[src/rtl/axi_lite_mem_arbiter_pkg.sv]
// Shared types and constants for the SRAM AXI-lite arbiter: grant encodings,
// the arbiter state enum and the state-to-grant decode.
package axi_lite_mem_arbiter_pkg;

    localparam int NUM_ARB_MASTERS = 2;

    localparam logic [NUM_ARB_MASTERS-1:0] EMPTY_GRANT   = 2'b00;
    localparam logic [NUM_ARB_MASTERS-1:0] INSTMEM_GRANT = 2'b01;
    localparam logic [NUM_ARB_MASTERS-1:0] DATAMEM_GRANT = 2'b10;

    typedef enum logic [1:0] {
        IDLE = 2'd0,
        I_RD = 2'd1,
        D_RD = 2'd2,
        D_WR = 2'd3
    } arb_state_e;

    function automatic logic [NUM_ARB_MASTERS-1:0] grant_of(arb_state_e s);
        case (s)
            I_RD:       return INSTMEM_GRANT;
            D_RD, D_WR: return DATAMEM_GRANT;
            default:    return EMPTY_GRANT;
        endcase
    endfunction

endpackage

[src/rtl/axi_lite_mem_arbiter_if.sv]
// Request/handshake and grant signals between the I/D masters, the SRAM slave
// and the arbiter. The arbiter connects through the slave modport.
interface axi_lite_mem_arbiter_if;
    import axi_lite_mem_arbiter_pkg::*;

    logic                       i_arvalid;
    logic                       d_arvalid;
    logic                       d_awvalid;
    logic                       d_wvalid;
    logic                       rvalid;
    logic                       i_rready;
    logic                       d_rready;
    logic                       bvalid;
    logic                       d_bready;
    logic [NUM_ARB_MASTERS-1:0] grant;
    logic                       busy;
    logic                       timeout;

    modport master (
        output i_arvalid, d_arvalid, d_awvalid, d_wvalid,
        output rvalid, i_rready, d_rready, bvalid, d_bready,
        input  grant, busy, timeout
    );

    modport slave (
        input  i_arvalid, d_arvalid, d_awvalid, d_wvalid,
        input  rvalid, i_rready, d_rready, bvalid, d_bready,
        output grant, busy, timeout
    );

endinterface

[src/rtl/axi_lite_mem_arbiter_arb_watchdog.sv]
// Grant-hold watchdog: counts busy cycles and flags expiry on the last allowed
// cycle; the timeout pulse is suppressed when the transaction completes then.
module arb_watchdog #(
    parameter int TIMEOUT_CYCLES = 256,
    parameter int TO_CNT_W       = 9
) (
    input  logic clk,
    input  logic rst,
    input  logic active,
    input  logic done,
    output logic expire,
    output logic timeout
);

    localparam logic [TO_CNT_W-1:0] LAST = TO_CNT_W'(TIMEOUT_CYCLES - 1);

    logic [TO_CNT_W-1:0] cnt;

    assign expire = active && (cnt == LAST);

    // Cleared while idle so every grant starts counting from zero; holds at LAST.
    always_ff @(posedge clk) begin
        if (rst) begin
            cnt     <= '0;
            timeout <= 1'b0;
        end else begin
            timeout <= expire && !done;
            if (!active)
                cnt <= '0;
            else if (cnt != LAST)
                cnt <= cnt + TO_CNT_W'(1);
        end
    end

endmodule

[src/rtl/axi_lite_mem_arbiter.sv]
// Two-master (I fetch / D load-store) arbiter for the SRAM AXI-lite slave.
// Define ARB_RR_EN for round-robin I/D arbitration; default is fixed D-over-I.
module axi_lite_mem_arbiter
    import axi_lite_mem_arbiter_pkg::*;
#(
    parameter int TIMEOUT_CYCLES = 256,
    parameter int TO_CNT_W       = 9
) (
    input logic                  clk,
    input logic                  rst,
    axi_lite_mem_arbiter_if.slave bus
);

    arb_state_e state, nxt;
    logic       done, expire, d_req, wr_req, pick_d, in_txn;

    assign in_txn = (state != IDLE);
    assign d_req  = bus.d_arvalid || bus.d_awvalid;
    // A write opens on the address alone; wvalid never opens one by itself.
    assign wr_req = bus.d_awvalid || (bus.d_awvalid && bus.d_wvalid);

    always_comb begin
        done = 1'b0;
        case (state)
            I_RD:    done = bus.rvalid && bus.i_rready;
            D_RD:    done = bus.rvalid && bus.d_rready;
            D_WR:    done = bus.bvalid && bus.d_bready;
            default: done = 1'b0;
        endcase
    end

`ifdef ARB_RR_EN
    logic last_d;

    always_ff @(posedge clk) begin
        if (rst)
            last_d <= 1'b0;
        else if (state == IDLE && nxt != IDLE)
            last_d <= (nxt != I_RD);
    end

    assign pick_d = d_req && (!bus.i_arvalid || !last_d);
`else
    assign pick_d = d_req;
`endif

    always_comb begin
        nxt = state;
        case (state)
            IDLE: begin
                if (pick_d)
                    nxt = wr_req ? D_WR : D_RD;
                else if (bus.i_arvalid)
                    nxt = I_RD;
            end
            default: if (done || expire) nxt = IDLE;
        endcase
    end

    // Every release passes through IDLE, giving the one-cycle empty-grant bubble.
    always_ff @(posedge clk) begin
        if (rst) begin
            state     <= IDLE;
            bus.grant <= EMPTY_GRANT;
            bus.busy  <= 1'b0;
        end else begin
            state     <= nxt;
            bus.grant <= grant_of(nxt);
            bus.busy  <= (nxt != IDLE);
        end
    end

    generate
        if (TIMEOUT_CYCLES > 0) begin : g_wd
            arb_watchdog #(
                .TIMEOUT_CYCLES(TIMEOUT_CYCLES),
                .TO_CNT_W      (TO_CNT_W)
            ) u_wd (
                .clk    (clk),
                .rst    (rst),
                .active (in_txn),
                .done   (done),
                .expire (expire),
                .timeout(bus.timeout)
            );
        end else begin : g_no_wd
            assign expire      = 1'b0;
            assign bus.timeout = 1'b0;
        end
    endgenerate

endmodule
[src/flat_wrapper.sv]
// flat-port wrapper written by rule: the top's interface ports become plain ports
module axi_lite_mem_arbiter_flat import axi_lite_mem_arbiter_pkg::*;
#(
    parameter int TIMEOUT_CYCLES = 256,
    parameter int TO_CNT_W       = 9
)
  (clk, rst, bus_i_arvalid, bus_d_arvalid, bus_d_awvalid, bus_d_wvalid, bus_rvalid, bus_i_rready, bus_d_rready, bus_bvalid, bus_d_bready, bus_grant, bus_busy, bus_timeout);
  axi_lite_mem_arbiter_if bus_i ();
  input logic clk;
  input logic rst;
  input wire logic [$bits(bus_i.i_arvalid)-1:0] bus_i_arvalid;
  input wire logic [$bits(bus_i.d_arvalid)-1:0] bus_d_arvalid;
  input wire logic [$bits(bus_i.d_awvalid)-1:0] bus_d_awvalid;
  input wire logic [$bits(bus_i.d_wvalid)-1:0] bus_d_wvalid;
  input wire logic [$bits(bus_i.rvalid)-1:0] bus_rvalid;
  input wire logic [$bits(bus_i.i_rready)-1:0] bus_i_rready;
  input wire logic [$bits(bus_i.d_rready)-1:0] bus_d_rready;
  input wire logic [$bits(bus_i.bvalid)-1:0] bus_bvalid;
  input wire logic [$bits(bus_i.d_bready)-1:0] bus_d_bready;
  output wire logic [$bits(bus_i.grant)-1:0] bus_grant;
  output wire logic [$bits(bus_i.busy)-1:0] bus_busy;
  output wire logic [$bits(bus_i.timeout)-1:0] bus_timeout;
  assign bus_i.i_arvalid = bus_i_arvalid;
  assign bus_i.d_arvalid = bus_d_arvalid;
  assign bus_i.d_awvalid = bus_d_awvalid;
  assign bus_i.d_wvalid = bus_d_wvalid;
  assign bus_i.rvalid = bus_rvalid;
  assign bus_i.i_rready = bus_i_rready;
  assign bus_i.d_rready = bus_d_rready;
  assign bus_i.bvalid = bus_bvalid;
  assign bus_i.d_bready = bus_d_bready;
  assign bus_grant = bus_i.grant;
  assign bus_busy = bus_i.busy;
  assign bus_timeout = bus_i.timeout;
  axi_lite_mem_arbiter #(.TIMEOUT_CYCLES(TIMEOUT_CYCLES), .TO_CNT_W(TO_CNT_W)) u_core (.clk(clk), .rst(rst), .bus(bus_i));
endmodule
[config.mk]
export PLATFORM = asap7
export DESIGN_NAME = axi_lite_mem_arbiter_flat
export DESIGN_NICKNAME = d
export VERILOG_FILES = /design/src/rtl/axi_lite_mem_arbiter_pkg.sv /design/src/rtl/axi_lite_mem_arbiter_if.sv /design/src/rtl/axi_lite_mem_arbiter_arb_watchdog.sv /design/src/rtl/axi_lite_mem_arbiter.sv /design/src/flat_wrapper.sv
export SDC_FILE = /design/constraint.sdc
export NUM_CORES = 1
export LEC_CHECK = 0
export BUFFER_PORTS_ARGS = -buffer_cell BUFx2_ASAP7_75t_R
export CORE_UTILIZATION = 43
export CORNER = BC
export DETAILED_ROUTE_END_ITERATION = 12
export GPL_TIMING_DRIVEN = 0
export MAX_ROUTING_LAYER = M5
export PLACE_DENSITY = 0.64
export SYNTH_ARGS = -nofsm -noshare
export SYNTH_HDL_FRONTEND = slang
export SYNTH_HIERARCHICAL = 1
export SYNTH_MINIMUM_KEEP_SIZE = 0
export SYNTH_SLANG_ARGS = --single-unit
[constraint.sdc]
# times in ps, capacitances in fF
create_clock -name clk -period 240 [get_ports clk]
set_clock_uncertainty 15 [all_clocks]
set_input_delay 60 -clock clk [delete_from_list [all_inputs] [get_ports clk]]
set_output_delay 60 -clock clk [all_outputs]
set_load 0.5 [all_outputs]
==> flow_summary_export.csv, run 1 <==
group,metric,value,unit
run_status,outcome,"finished clean",
clock_network,cts_tree,"done",
logic_synthesis,synth-seq-area-share,40.16,%
floorplanning,core,24.14,µm²
sta,maxSlewHeadroom,85.67,%
sta,setup_tns,0,ps
placed_design,portBuffers,13,
clock_network,cts_buffer_depth,2,
floorplanning,dieArea,49.45,µm²
sta,finalHoldViolCount,0,
sta,slew_violations,0,
min_path,min_path_cells,1,
logic_synthesis,ys_seq_elements,15,
detailed_routing,drc_errors,0,
worst_setup_path,arrival,249,ps
layout,final_nets,115,
detailed_routing,vias,725,
worst_setup_path,cpLargestDelayFamily,"simple AND/OR/NAND/NOR gates",
floorplanning,die-width,7.032,µm
floorplanning,rows,18,
worst_setup_path,crit_type,"register to register",
global_routing,grt_overflow_total,0,
worst_setup_path,timing.rr.start,"u_core/g_wd.u_wd/cnt[1]$_SDFFE_PP0P_",
placed_design,gp_congestion,0.5364,
worst_setup_path,end_kind,"register",
detailed_routing,first_iter_violations,12,
placed_design,dp_cells,132,
worst_setup_path,slowest_stage,"DFFHQNx1",
worst_setup_path,r2r-end,"u_core/bus.grant[0]$_SDFF_PP0_",
layout,drive_above_1_share,38.83,%
global_routing,grtUsageTotal,6.040,%
placed_design,placed_cell_area,12.89,µm²
clock_network,clk_latency,32,ps
sta,tightest_slew,45.87,ps
sta,period_share,97.03,%
detailed_routing,ant_nets,0,
logic_synthesis,syn_area,10.89,µm²
sta,fin_ws,7.127,ps
worst_setup_path,cp_num_buf_inv,1,
power,p_leak,8.294,nW
layout,postLayoutCellArea,13.60,µm²
layout,final_common_cell,"BUFx2",
placed_design,dp_hpwl,127.8,µm
min_path,hold_path_end,"u_core/g_wd.u_wd/cnt[7]$_SDFFE_PP0P_",
floorplanning,start_util,45.11,%
floorplanning,io_pins,15,
sta,finalSetupViolCount,0,
logic_synthesis,synth.distinct_cells,23,
logic_synthesis,syn_area_per_cell,0.1312,µm²
sta,fin_crit,232.9,ps
clock_network,cts_num_sinks,15,
global_routing,grt_pass1_wl,296,µm
layout,seq_area,4.374,µm²
worst_setup_path,path_depth,9,
worst_setup_path,cp_max_fo,7,
worst_setup_path,crit_chain,"OR4x1, BUFx6f, OR3x2, NOR2x1, AND2x2, OR3x1, AO21x1, OA211x2, NOR3x1",
clock_network,h-tree-depth,1,
layout,layout_common_cells,"BUFx2 (17), DFFHQNx1 (15), INVx1 (11)",
floorplanning,die_h,7.032,µm
detailed_routing,wl_per_cell,1.180,µm
power,p_per_area,17620,nW/µm²
power,ir_worst_vdd,6.844,mV
layout,fill_cells,128,
min_path,hp-start,"u_core/g_wd.u_wd/cnt[8]$_SDFFE_PP0P_",
layout,area_growth,24.90,%
sta,rsz0062_at_grt,"false",
logic_synthesis,async_flop_share,0,%
worst_setup_path,rr_worst_depth,9,
logic_synthesis,yosys_warnings,34,
run,max-cap-violations,0,
detailed_routing,routed_via_density,5.216,
logic_synthesis,syn_nets,94,
detailed_routing,first_pass_iters,2,
logic_synthesis,synthCells,83,
worst_setup_path,start_kind,"register",
global_routing,grt_pass1_vias,778,
layout,final_util,56.34,%
layout,multi_input_area,5.672,µm²
global_routing,grt_max_degree,11,
layout,antenna_cells,0,
clock_network,path_clk_slew,21,ps
worst_setup_path,cp.required,256,ps
worst_setup_path,max_stage_delay,47,ps
sta,timing.fmax,4294,MHz
worst_setup_path,rrSetupSlack,7,ps
detailed_routing,wl,164,µm
layout,final_cells,139,
logic_synthesis,synth_ff_type,"DFFHQNx1",
clock_network,numCtsBuffers,3,
clock_network,clockRootBuffer,"BUFx2",
placed_design,place_ws,-7.495,ps
min_path,hold_class,"register to register",
[final cells by class]
cell class / count / share of cell area [%]
multi-input combinational: 54 / 41.69
sequential: 15 / 32.15
timing repair buffer: 16 / 8.896
tap: 36 / 7.717
inverter: 11 / 3.537
clock buffer: 4 / 3.323
buffer: 3 / 2.680
[sequential cells by signal (all words and copies together) (netlist names)]
name                      count
u_core/bus.busy               1
u_core/bus.grant              2
u_core/g_wd.u_wd/cnt          9
u_core/state                  2
u_core/g_wd.u_wd/timeout      1
[cells by family after synthesis]
logic type / count (synthesis) / share of synthesized area (%)
flops: 15 / 40.16
compound gates: 20 / 21.29
simple gates: 34 / 30.79
buf+inv: 14 / 7.764
[cell usage after synthesis, drive strengths merged, types with 2 or more instances]
cell / n / area (µm²)
AOI21: 2 / 0.2333
OA21: 3 / 0.3062
AO21: 2 / 0.1750
AND2: 3 / 0.2624
OA211: 6 / 0.6998
INV: 11 / 0.4811
NAND2: 6 / 0.5249
NOR2: 5 / 0.4374
DFFHQN: 15 / 4.374
OR4: 5 / 0.5249
OAI21: 4 / 0.4666
OR3: 4 / 0.3645
NOR3: 2 / 0.3208
AND3: 6 / 0.5249
OR2: 2 / 0.2333
BUF: 3 / 0.3645
[repair_timing]
action / CTS / global route
setup endpoints to repair: 4 / 0
gates resized for setup: 0 / 0
setup buffers: 3 / 0
hold buffers: 0 / 0
[how the worst max path moves through the flow]
stage,from,endpoint,slack (ps)
finish,u_core/g_wd.u_wd/cnt[1]$_SDFFE_PP0P_,u_core/bus.grant[0]$_SDFF_PP0_,7
global route,u_core/g_wd.u_wd/cnt[1]$_SDFFE_PP0P_,u_core/bus.grant[0]$_SDFF_PP0_,0.6
CTS,u_core/g_wd.u_wd/cnt[1]$_SDFFE_PP0P_,u_core/bus.grant[0]$_SDFF_PP0_,7
detailed placement,u_core/g_wd.u_wd/cnt[0]$_SDFFE_PP0P_,u_core/bus.grant[0]$_SDFF_PP0_,-7
global placement,u_core/g_wd.u_wd/cnt[0]$_SDFFE_PP0P_,u_core/bus.grant[0]$_SDFF_PP0_,-8
floorplan,u_core/g_wd.u_wd/cnt[0]$_SDFFE_PP0P_,u_core/bus.grant[0]$_SDFF_PP0_,2
[metrics by stage]
stage / power, mW / hold slack (ps)
5_1_grt: 0.2470 / 33.27
3_3_place_gp: 0.1658 / 31.24
4_1_cts: 0.2415 / 32.44
3_5_place_dp: 0.1662 / 31.90
6_report: 0.2397 / 31.84
2_1_floorplan: 0.1544 / 29.68
[worst reg2reg max path: cells and delay by family (launching register included)]
kind / cells / stage delay, ps
compound gates: 2 / 35
simple gates: 6 / 119
buf+inv: 1 / 16
flops: 1 / 47
[power breakdown]
part           total, mW  leakage [nW]  switching [mW]  internal, mW
clock             0.0760         0.359          0.0311        0.0449
combinational     0.0546          5.49          0.0277        0.0269
sequential         0.109          2.44         0.00496         0.104
total              0.240          8.29          0.0638         0.176
[per-layer routing]
metal / up-vias / routed length (µm) / track usage (%)
M1: 327 / - / -
M7: - / 0 / -
M5: 0 / 9 / 1.792
M3: 26 / 75 / 8.542
M4: 11 / 11 / 2.922
M2: 361 / 66 / 9.690
M6: 0 / 0 / -
Power figures use the tool's default switching activity.
==> run 2, diff against run 1 <==
Settings changed: ABC_AREA set to 1, PLACE_DENSITY 0.64 to 0.63.
==> run 2 against run 1 <==
  * Clock-buffer cell count stayed put
  * Worst hold slack better by 0.16 ps
  * Wire length is 6.1% lower
  * Combinational power grew 21%
  * Largest cell class unchanged
==> flow_summary_export.csv, run 2 <==
group,metric,value,unit
worst_setup_path,cp_max_fo,9,
detailed_routing,first_pass_iters,2,
sta,maxSlewHeadroom,84.06,%
detailed_routing,ant_nets,0,
sta,period_share,85.21,%
floorplanning,io_pins,15,
min_path,min_path_cells,2,
logic_synthesis,synth.most_common_cell,"INVx1",
worst_setup_path,critical_path.startpoint,"u_core/g_wd.u_wd/cnt[0]$_SDFFE_PP0P_",
logic_synthesis,yosys.area_share.simple,23.11,%
layout,fill_cells,156,
detailed_routing,drc_errors,0,
sta,slew_violations,0,
worst_setup_path,rrSetupSlack,35,ps
placed_design,dp_hpwl,130.8,µm
worst_setup_path,crit_chain,"NOR2x2, AND2x4, NAND3x2, NOR2x1, AOI21x1, AOI21x1, AOI21x1",
logic_synthesis,syn_area_per_cell,0.1315,µm²
power,p_per_area,15400,nW/µm²
logic_synthesis,syn_nets,105,
worst_setup_path,crit_path_frequent_cell,"AOI21x1",
placed_design,portBuffers,13,
min_path,hp-start,"u_core/g_wd.u_wd/cnt[7]$_SDFFE_PP0P_",
global_routing,grt_overflow_total,0,
logic_synthesis,ys_seq_elements,15,
detailed_routing,first_iter_violations,20,
clock_network,h-tree-depth,1,
worst_setup_path,start_kind,"register",
clock_network,clockRootBuffer,"BUFx2",
run_status,outcome,"finished clean",
run,max-cap-violations,0,
sta,fin_crit,204.5,ps
layout,area_growth,18.98,%
worst_setup_path,rr_worst_depth,7,
layout,max_flop_register,"u_core/g_wd.u_wd/cnt",
floorplanning,core,27.15,µm²
logic_synthesis,synth_ff_type,"DFFHQNx1",
power,p_leak,7.835,nW
placed_design,gp_congestion,0.5142,
sta,timing.fmax,4890,MHz
logic_synthesis,async_flop_share,0,%
worst_setup_path,cp_num_buf_inv,0,
clock_network,cts_num_sinks,15,
sta,finalHoldViolCount,0,
global_routing,grtUsageTotal,5.365,%
layout,largest_register_ffs,9,
clock_network,cts_tree,"done",
floorplanning,die_h,7.362,µm
clock_network,path_clk_slew,20,ps
sta,tightest_slew,51.00,ps
layout,drive_above_1_share,31.53,%
floorplanning,rows,19,
worst_setup_path,arrival,213,ps
detailed_routing,routed_via_density,4.886,
worst_setup_path,cp.required,248,ps
worst_setup_path,path_depth,7,
sta,setup_tns,0,ps
clock_network,cts_buffer_depth,2,
layout,final_nets,123,
global_routing,grt_max_degree,10,
global_routing,grt_pass1_wl,269,µm
floorplanning,start_util,45.54,%
layout,antenna_cells,0,
clock_network,hold_buffers,0,
logic_synthesis,synth_area_leaders,"DFFHQNx1 (35%), AOI21x1 (15%), NOR2x1 (7.8%), OAI21x1 (6.6%), INVx1 (6.4%)",
detailed_routing,wl_per_cell,1.034,µm
clock_network,numCtsBuffers,3,
logic_synthesis,synth_common_cells,"INVx1 (18), AOI21x1 (16), DFFHQNx1 (15), NOR2x1 (11), OAI21x1 (7)",
logic_synthesis,syn_area,12.36,µm²
worst_setup_path,end_kind,"register",
clock_network,clk_latency,32,ps
power,ir_worst_vdd,4.962,mV
floorplanning,die-width,7.362,µm
worst_setup_path,timing.rr.start,"u_core/g_wd.u_wd/cnt[0]$_SDFFE_PP0P_",
logic_synthesis,synth_top_area_share,35.38,%
detailed_routing,vias,728,
logic_synthesis,synth_adder_area_share,0,%
logic_synthesis,synth_compound_area_share,22.52,%
logic_synthesis,synthCells,94,
sta,finalSetupViolCount,0,
clock_network,postCtsSetupRepairBufs,0,
logic_synthesis,synth_top_area_cell,"DFFHQNx1",
power,power.total,0.2265,mW
logic_synthesis,yosys_warnings,34,
worst_setup_path,crit_type,"register to register",
detailed_routing,wl,154,µm
floorplanning,dieArea,54.20,µm²
layout,layout_common_cells,"BUFx2 (18), INVx1 (18), AOI21x1 (16)",
global_routing,grt_pass1_vias,731,
min_path,hold_class,"register to register",
logic_synthesis,synth_comb_area_leader,"simple AND/OR/NAND/NOR gates",
sta,rsz0062_at_grt,"false",
worst_setup_path,max_stage_delay,50,ps
layout,reg_top3,"u_core/g_wd.u_wd/cnt x9, u_core/bus.grant x2, u_core/state x2",
worst_setup_path,endpoint,"u_core/bus.busy$_SDFF_PP0_",
worst_setup_path,r2r-end,"u_core/bus.busy$_SDFF_PP0_",
clock_network,ctsResizeCount,0,
worst_setup_path,slowest_stage,"DFFHQNx1",
logic_synthesis,synth-seq-area-share,35.38,%
worst_setup_path,cpLargestDelayFamily,"simple AND/OR/NAND/NOR gates",
logic_synthesis,synth.distinct_cells,22,
logic_synthesis,synth_xor_area_share,7.783,%
-- run 2: worst register-to-register path, delay by kind of cell (launching register included) --
family          cells  stage delay (ps)
compound gates      3               44
simple gates        4               87
flops               1               50
-- run 2: per-stage QoR --
step / instance area (µm²) / setup slack (ps) / instances / utilization (%) / hold slack [ps]
global placement: 14.42 / 33.99 / 145 / 53.11 / 31.56
finish: 14.71 / 35.50 / 149 / 54.19 / 32.00
detailed placement: 14.42 / 33.91 / 145 / 53.11 / 32.03
global route: 14.71 / 27.32 / 149 / 54.19 / 33.67
floorplan: 12.36 / 43.55 / 94 / - / 30.11
CTS: 14.71 / 35.08 / 149 / 54.19 / 32.21
-- run 2: cell families after synthesis --
kind of cell,after synthesis
compound gates,24
xor+xnor,6
buf+inv,24
flops,15
simple gates,25
-- run 2: how the worst min path moves through the flow --
stage	endpoint	slack, ps
final	u_core/g_wd.u_wd/cnt[7]$_SDFFE_PP0P_	32
after global routing	u_core/g_wd.u_wd/cnt[7]$_SDFFE_PP0P_	34
after CTS	u_core/g_wd.u_wd/cnt[7]$_SDFFE_PP0P_	32
after detailed placement	u_core/g_wd.u_wd/cnt[7]$_SDFFE_PP0P_	32
after global placement	u_core/g_wd.u_wd/cnt[7]$_SDFFE_PP0P_	32
after floorplan	u_core/g_wd.u_wd/cnt[7]$_SDFFE_PP0P_	30
-- run 2: area by class of cell --
class	count	area (µm²)	area share, %
Timing Repair Buffer	13	0.9477	6.442
Tap cell	38	1.108	7.532
Inverter	21	1.021	6.938
Sequential cell	15	4.374	29.73
Buffer	3	0.3645	2.478
Multi-Input combinational cell	55	6.605	44.90
Clock buffer	4	0.2916	1.982
-- run 2: power by group --
group	internal [mW]	leakage, nW	switching, mW	total [mW]
Sequential	0.104	2.44	0.00383	0.107
Clock	0.0222	0.174	0.0308	0.0530
Combinational	0.0249	5.22	0.0412	0.0661
-- run 2: per-layer routing --
| layer | global-route usage, % | wire [µm] |
|---|---|---|
| M3 | 7.299 | 69 |
| M2 | 8.847 | 65 |
| M5 | 2.551 | 12 |
| M6 | - | 0 |
| M4 | 1.691 | 7 |
| M7 | - | 0 |
==> run 3, diff against run 2 <==
--- a/config.mk
+++ b/config.mk
@@ -13,5 +13,5 @@
 export GPL_TIMING_DRIVEN = 0
 export MAX_ROUTING_LAYER = M5
-export PLACE_DENSITY = 0.63
+export PLACE_DENSITY = 0.61
 export SYNTH_ARGS = -nofsm -noshare
 export SYNTH_HDL_FRONTEND = slang
==> constraint.sdc (replaced) <==
# times in ps, capacitances in fF
create_clock -name clk -period 210 [get_ports clk]
set_clock_uncertainty 15 [all_clocks]
set_input_delay 52.5 -clock clk [delete_from_list [all_inputs] [get_ports clk]]
set_output_delay 52.5 -clock clk [all_outputs]
set_load 10 [all_outputs]
==> run 3 against run 2 <==
  * Critical path depth did not move
  * Worst hold slack got worse by 1.2 ps
  * Die area unchanged
  * Register-to-register slack lost 15 ps
  * Cell count increased by 2.0%
  * Power increased by 20%
  * Wire length rose by 5.2%
  * Maximum frequency grew 7.8%
  * Via count increased by 1.5%
==> flow_summary_export.csv, run 3 (synthesis results as in run 2) <==
group,metric,value,unit
global_routing,grt_pass1_vias,772,
sta,fin_crit,189.8,ps
placed_design,portBuffers,13,
sta,slew_violations,0,
layout,largest_register_ffs,9,
sta,fin_hold_ws,30.85,ps
clock_network,clockRootBuffer,"BUFx2",
min_path,hp-start,"rst",
run,max-cap-violations,0,
power,ir_worst_vdd,7.067,mV
clock_network,clk_latency,32,ps
layout,drive_above_1_share,33.33,%
detailed_routing,first_pass_iters,2,
layout,reg_top3,"u_core/g_wd.u_wd/cnt x9, u_core/bus.grant x2, u_core/state x2",
global_routing,grt_pass1_wl,297,µm
min_path,min_path_cells,3,
sta,finalHoldViolCount,0,
clock_network,cts_num_sinks,15,
worst_setup_path,end_kind,"register",
power,p_per_area,18080,nW/µm²
detailed_routing,first_iter_violations,4,
worst_setup_path,cp.required,218,ps
power,power.total,0.2708,mW
detailed_routing,ant_nets,0,
floorplanning,die_h,7.362,µm
floorplanning,dieArea,54.20,µm²
placed_design,place_ws,1.933,ps
worst_setup_path,crit_type,"register to register",
worst_setup_path,rrSetupSlack,20,ps
sta,setup_tns,0,ps
layout,layout_common_cells,"BUFx2 (18), INVx1 (18), AOI21x1 (16)",
detailed_routing,vias,739,
detailed_routing,routed_via_density,4.862,
placed_design,gp_congestion,0.5307,
sta,finalSetupViolCount,0,
clock_network,path_clk_slew,20,ps
sta,fin_ws,20.25,ps
clock_network,cts_buffer_depth,2,
clock_network,cts_tree,"done",
power,p_leak,8.305,nW
floorplanning,rows,19,
floorplanning,core,27.15,µm²
layout,max_flop_register,"u_core/g_wd.u_wd/cnt",
sta,rsz0062_at_grt,"false",
floorplanning,start_util,45.54,%
placed_design,dp_hpwl,136.2,µm
clock_network,ctsResizeCount,0,
worst_setup_path,start_kind,"register",
sta,timing.fmax,5270,MHz
worst_setup_path,timing.rr.start,"u_core/g_wd.u_wd/cnt[0]$_SDFFE_PP0P_",
floorplanning,die-width,7.362,µm
worst_setup_path,r2r-end,"u_core/bus.grant[0]$_SDFF_PP0_",
global_routing,grtUsageTotal,5.620,%
min_path,hold_class,"input port to register",
global_routing,grt_overflow_total,0,
layout,antenna_cells,0,
sta,tightest_slew,40.61,ps
run_status,outcome,"finished clean",
clock_network,h-tree-depth,1,
placed_design,placed_cell_area,14.42,µm²
detailed_routing,drc_errors,0,
worst_setup_path,cp_max_fo,5,
global_routing,grt_max_degree,10,
min_path,hold_path_end,"u_core/bus.busy$_SDFF_PP0_",
worst_setup_path,rr_worst_depth,7,
layout,postLayoutCellArea,14.97,µm²
layout,area_growth,21.11,%
clock_network,numCtsBuffers,3,
layout,final_nets,126,
sta,maxSlewHeadroom,87.31,%
floorplanning,io_pins,15,
detailed_routing,wl,162,µm
sta,period_share,90.36,%
worst_setup_path,arrival,198,ps
detailed_routing,wl_per_cell,1.066,µm
[run 3: what timing repair did]
action / 4_1_cts / 5_1_grt
hold buffers: 0 / 0
setup endpoints to repair: 0 / 2
setup buffers: 0 / 3
[run 3: routing by layer]
metal	vias up	track usage, %	wire length [µm]
M1	326	-	-
M5	0	1.317	8
M4	10	2.335	10
M6	0	-	0
M2	385	9.790	76
M7	-	-	0
M3	18	7.786	67
[run 3: worst max-delay path by stage]
stage / endpoint / startpoint
2_1_floorplan: u_core/bus.grant[0]$_SDFF_PP0_ / u_core/g_wd.u_wd/cnt[0]$_SDFFE_PP0P_
3_3_place_gp: u_core/bus.grant[0]$_SDFF_PP0_ / u_core/g_wd.u_wd/cnt[0]$_SDFFE_PP0P_
3_5_place_dp: u_core/bus.grant[0]$_SDFF_PP0_ / u_core/g_wd.u_wd/cnt[0]$_SDFFE_PP0P_
4_1_cts: u_core/bus.grant[0]$_SDFF_PP0_ / u_core/g_wd.u_wd/cnt[0]$_SDFFE_PP0P_
5_1_grt: u_core/bus.grant[0]$_SDFF_PP0_ / u_core/g_wd.u_wd/cnt[2]$_SDFFE_PP0P_
6_report: u_core/bus.grant[0]$_SDFF_PP0_ / u_core/g_wd.u_wd/cnt[0]$_SDFFE_PP0P_
[run 3: final cells by class]
cell class                      instances  area [µm²]
Clock buffer                            4      0.2916
Inverter                               21       1.021
Tap cell                               38       1.108
Multi-Input combinational cell         55       6.605
Sequential cell                        15       4.374
Buffer                                  3      0.3645
Fill cell                             159       12.17
Timing Repair Buffer                   16       1.210
[run 3: worst max-delay path, stage by stage (launching register included)]
cell	delay, ps
DFFHQNx1	50
NOR2x2	21
AND2x4	22
NAND3x2	14
NOR2x1	14
AOI21x1	16
AOI21x1	15
NOR3x1	13
[run 3: stage by stage]
step / instances / utilization (%)
after floorplan: 94 / -
after global placement: 145 / 53.11
after detailed placement: 145 / 53.11
after CTS: 149 / 54.19
after global routing: 152 / 55.16
final: 152 / 55.16
[run 3: where the power goes]
part	leakage, nW	total (mW)	internal (mW)	switching, mW
logic	5.69	0.0874	0.0288	0.0586
clock network	0.174	0.0606	0.0254	0.0352
registers	2.44	0.123	0.118	0.00444
